==> src/rtl/load_counter.sv <==
`default_nettype none
// ============================================================================
//  Module      : load_counter
//  Description : Loadable up/down counter with run/pause/stop control. The
//                control FSM (IDLE / RUN / PAUSED) gates stepping. A one-cycle
//                registered pulse flags every terminal-count wrap-around.
//  Revision    : 1.0  initial release
// ============================================================================
module load_counter #(
    parameter int BIT_WIDTH = 16
) (
    input  logic                 clk,
    input  logic                 reset,       // asynchronous, active-low
    input  logic [31:0]          load,
    input  logic                 load_en,
    input  logic                 upordown,
    input  logic                 start,
    input  logic                 continue_1,
    output logic [BIT_WIDTH-1:0] count,
    output logic                 pulse
);

    // Terminal values used for wrap detection in each direction.
    localparam logic [BIT_WIDTH-1:0] C_ALL_ONES = {BIT_WIDTH{1'b1}};
    localparam logic [BIT_WIDTH-1:0] C_ZERO     = {BIT_WIDTH{1'b0}};
    localparam logic [BIT_WIDTH-1:0] C_ONE      = {{(BIT_WIDTH-1){1'b0}}, 1'b1};

    typedef enum logic [1:0] {
        IDLE   = 2'd0,
        RUN    = 2'd1,
        PAUSED = 2'd2
    } state_t;

    state_t               state;
    state_t               state_next;
    logic [BIT_WIDTH-1:0] count_next;
    logic                 pulse_next;
    logic                 step;
    logic                 wrap;

    // State register; reset forces IDLE regardless of any other input.
    always_ff @(posedge clk or negedge reset) begin
        if (!reset) begin
            state <= IDLE;
        end else begin
            state <= state_next;
        end
    end

    // Next-state logic: start low always stops; otherwise continue_1 picks
    // between running and pausing from any state.
    always_comb begin
        state_next = state;
        if (!start) begin
            state_next = IDLE;
        end else begin
            case (state)
                IDLE:    state_next = continue_1 ? RUN : PAUSED;
                RUN:     state_next = continue_1 ? RUN : PAUSED;
                PAUSED:  state_next = continue_1 ? RUN : PAUSED;
                default: state_next = IDLE;
            endcase
        end
    end

    // Count datapath: a load beats a step, and stepping uses the registered
    // state, which is what gives the one-cycle latency after entering RUN.
    always_comb begin
        count_next = count;
        pulse_next = 1'b0;
        step       = 1'b0;
        wrap       = 1'b0;
        if (load_en) begin
            count_next = load[BIT_WIDTH-1:0];
        end else if (state == RUN) begin
            step = 1'b1;
            if (upordown) begin
                wrap       = (count == C_ALL_ONES);
                count_next = count + C_ONE;
            end else begin
                wrap       = (count == C_ZERO);
                count_next = count - C_ONE;
            end
            pulse_next = step & wrap;
        end
    end

    // Output registers; both outputs come straight from flops.
    always_ff @(posedge clk or negedge reset) begin
        if (!reset) begin
            count <= C_ZERO;
            pulse <= 1'b0;
        end else begin
            count <= count_next;
            pulse <= pulse_next;
        end
    end

endmodule
`default_nettype wire

==> config.mk <==
export PLATFORM = ihp-sg13g2
export DESIGN_NAME = load_counter
export DESIGN_NICKNAME = d
export VERILOG_FILES = /design/src/rtl/load_counter.sv
export SDC_FILE = /design/constraint.sdc
export NUM_CORES = 1
export LEC_CHECK = 0
export ABC_AREA = 1
export BUFFER_PORTS_ARGS = -buffer_cell sg13g2_buf_2
export CAP_MARGIN = 20
export CORE_ASPECT_RATIO = 1.2
export CORE_MARGIN = 30
export CORE_UTILIZATION = 40
export DETAILED_ROUTE_END_ITERATION = 8
export PLACE_DENSITY = 0.74
export SLEW_MARGIN = 20
export SYNTH_ARGS = -nofsm -noshare
export SYNTH_HDL_FRONTEND = slang
export SYNTH_SLANG_ARGS = --single-unit
==> constraint.sdc <==
create_clock -name clk -period 2.1 [get_ports clk]
set_input_delay 0.42 -clock clk [delete_from_list [all_inputs] [get_ports clk]]
set_output_delay 0.42 -clock clk [all_outputs]
set_load 0.005 [all_outputs]
==> qor.txt <==
DR pass1 iterations: 4
hold path depth: 2
sw power: 289.8 uW
GR peak layer: Metal2
drt drc: 0
Max stage delay on crit path: 0.19 ns
combinational share of power: 26.9%
CP startpoint kind: input pin
Worst Path Max Fanout: 6
Post-Syn Area: 0.002781 sq mm
hold buffer count at cts: 0
most frequent cell after synthesis: nand2_1
Post-DRT Antenna Nets: 0
routed wl Metal4: 267 um
CP max-delay cell: xnor2_1
Iter 0 DRT Violations: 90
Metal2 Usage GRT: 11.05%
final setup violation count: 0
PwrDens: 326.1 mW/mm^2
pre-CTS worst setup slack: 0.3498 ns
Metal4 GRT Util: 0.04332%
Die Y: 151.4 um
Yosys cell types: 23
outcome: finished clean
# rows: 24
final hold vios: 0
hold path startpoint: continue_1
Placer Congestion: 0.4989
clock sinks: 19
global-route wire length before repair: 9756 um
Worst Clk Skew: 0.008147 ns
num tapcells: 0
ant diodes: 0
worst-path cell chain: buf_2 > buf_1 > xnor2_1 > nand2_1 > nor2_1 > nand2_1 > nand2_2 > nand2_1 > nand2_1 > nand3_1 > nand2_1 > nand2b_1 > nand3_1 > nand2_1
nets@finish: 309
P_int: 747.7 uW
routed len/inst: 24.14 um
setup bufs post-CTS: 0
Worst setup EP type: flop
hpwl dp: 5424 um
Static Leak: 0.2387 uW
clock power share: 16.8%
r2r startpoint: count[2]
Yosys top cell area share: 33.47%
warnings from Yosys: 1
post_cts resized: 0
routed via count: 1575
area grow syn2layout: 14.42%
max-fanout violation count: 0
top post-synthesis cells by area: dfrbpq_1 33%, nand2_1 14%, xnor2_1 9.9%
Fmax achieved: 0.6333 GHz
CTS buffer count: 5
Core ar.: 0.006880 sq mm
commonest cells in the netlist: 52 x nand2_1, 23 x inv_1, 23 x o21ai_1
Port Buffer Count: 38
syn avg cell area: 12.59 sq um
relative slew slack: 89.56%
Synth Net Count: 259
Peak VDD IR: 2.649 mV
initial core utilization: 40.43%
Top cell by count, worst path: nand2_1
grt total ovfl: 0
Top FF cell, synth: dfrbpq_1
Min-Delay Path Class: input pin to flop
Root Driver: buf_4
CTS H-tree depth: 2
Worst Hold Path EP: state[1]
switching share of power: 27.93%
fin crit share: 75.19%
initial antenna violation count: 0
R2R depth: 10
FF+latch count, synth: 19
Metal3 Use GR: 6.417%
Worst-Margin Slew: 0.2617 ns
vias in the first global route: 1510
max-slew violations: 0
Setup Crit Path Kind: input pin to flop
CTS tree: built
Metal2 wire length: 3575 um
Reg clk slew, reported paths: 0.04 ns
clock buffer depth: 2
sequential fraction of the synthesis area: 33.47%
die area: 0.02060 sq mm
Worst R2R End: count[13]
Via-to-Cell Ratio: 5.833
sequential power share: 56.3%
RSZ-0062 raised after global routing: no
worst skew pair latency: 0.19 ns
Metal3 WL: 2675 um
# Max-Cap Violations: 0
Die X: 136.1 um
Final Critical Period: 1.579 ns
largest area contributor in the netlist: dfrbpq_1
setup tns final: 0 ns
fraction of layout cells with a size suffix above 1: 17.78%
largest net degree at the start of global routing: 9
gr usage total: 4.271%
Post-Synthesis Cells: 221
Setup WS post-layout: 0.5209 ns
Critical Path RT: 2.17 ns
r2r setup slk: 0.71 ns
Arr. time, crit path: 1.65 ns
Routed WL: 6518 um
Ports: 55
[power groups by stage]
| stage | registers, uW | logic, uW | clock network, uW |
|---|---|---|---|
| after global routing | 589 | 312 | 194 |
| after detailed placement | 590 | 280 | 0 |
| final | 584 | 279 | 174 |
| after CTS | 584 | 281 | 182 |
| after global placement | 590 | 276 | 0 |
| after floorplan | 576 | 190 | 0 |
[through the flow]
stage          area [sq um]  std cells  power (uW)  hold slack [ns]  utilization [%]
4_1_cts                3182        270        1048           0.3436            46.26
3_5_place_dp           3104        264       870.4           0.3558            45.12
6_report               3182        270        1038           0.3509            46.26
5_1_grt                3182        270        1095           0.3366            46.26
2_1_floorplan          2781        221       766.2           0.3187                -
3_3_place_gp           3104        264       865.6           0.3505            45.12
[logic make-up (layout without fill, tap and decap cells)]
logic type	Yosys count	count (layout)	synth area share [%]
AOI/OAI and AO/OA	41	41	14.08
xor gates and xnor gates	21	21	10.96
buffers and inverters	28	77	8.024
DFF	19	19	33.47
and+or+nand+nor	112	112	33.47
[state kept, by name, indices dropped and copies added, names as in the netlist]
name / flops
state: 2
pulse: 1
count: 16
[how the worst max path moves through the flow]
stage | start | end | slack, ns | cells after the start
6_report | upordown | count[15] | 0.52 | 14
5_1_grt | upordown | count[13] | 0.43 | 12
4_1_cts | upordown | count[15] | 0.56 | 14
3_5_place_dp | upordown | count[13] | 0.35 | 12
3_3_place_gp | upordown | count[13] | 0.36 | 12
2_1_floorplan | upordown | count[13] | 0.71 | 11
[critical path: cells and delay by family]
| family | cells | cell delay, ns |
|---|---|---|
| buffers and inverters | 2 | 0.23 |
| xor gates and xnor gates | 1 | 0.19 |
| and+or+nand+nor | 11 | 0.82 |
[metal layers]
metal   vias to the layer above  part of all wire, %
Metal5                        -                    0
Metal4                        0                  4.1
Metal3                       45                   41
Metal2                      677                   55
Metal1                      853                    -
[layout by cell type (no fill, tap or decap)]
| cell | synthesis | final |
|---|---|---|
| nand2_1 | 52 | 52 |
| buf_2 | 0 | 40 |
| inv_1 | 23 | 24 |
| o21ai_1 | 23 | 23 |
| xnor2_1 | 19 | 19 |
| dfrbpq_1 | 19 | 19 |
| nand3_1 | 14 | 14 |
| nor2_1 | 12 | 12 |
| a21oi_1 | 9 | 9 |
| nor3_1 | 8 | 8 |
| buf_1 | 2 | 8 |
| a22oi_1 | 7 | 7 |
| nand4_1 | 6 | 6 |
| nand2b_1 | 6 | 6 |
| buf_4 | 1 | 5 |
| nor2b_1 | 4 | 4 |
| nand2_2 | 3 | 3 |
| nand3b_1 | 3 | 3 |
| nor4_1 | 2 | 2 |
| and2_1 | 2 | 2 |
| xor2_1 | 2 | 2 |
| a21o_1 | 2 | 2 |
[cell type report]
class	instances	area [sq um]
clock buffer	5	72.58
clock inverter	1	5.443
fill	453	3698
inverter	23	125.2
multi-input combinational	174	1628
sequential	19	930.8
timing repair buffer	48	420.9
(Power assumes the default switching activity.)
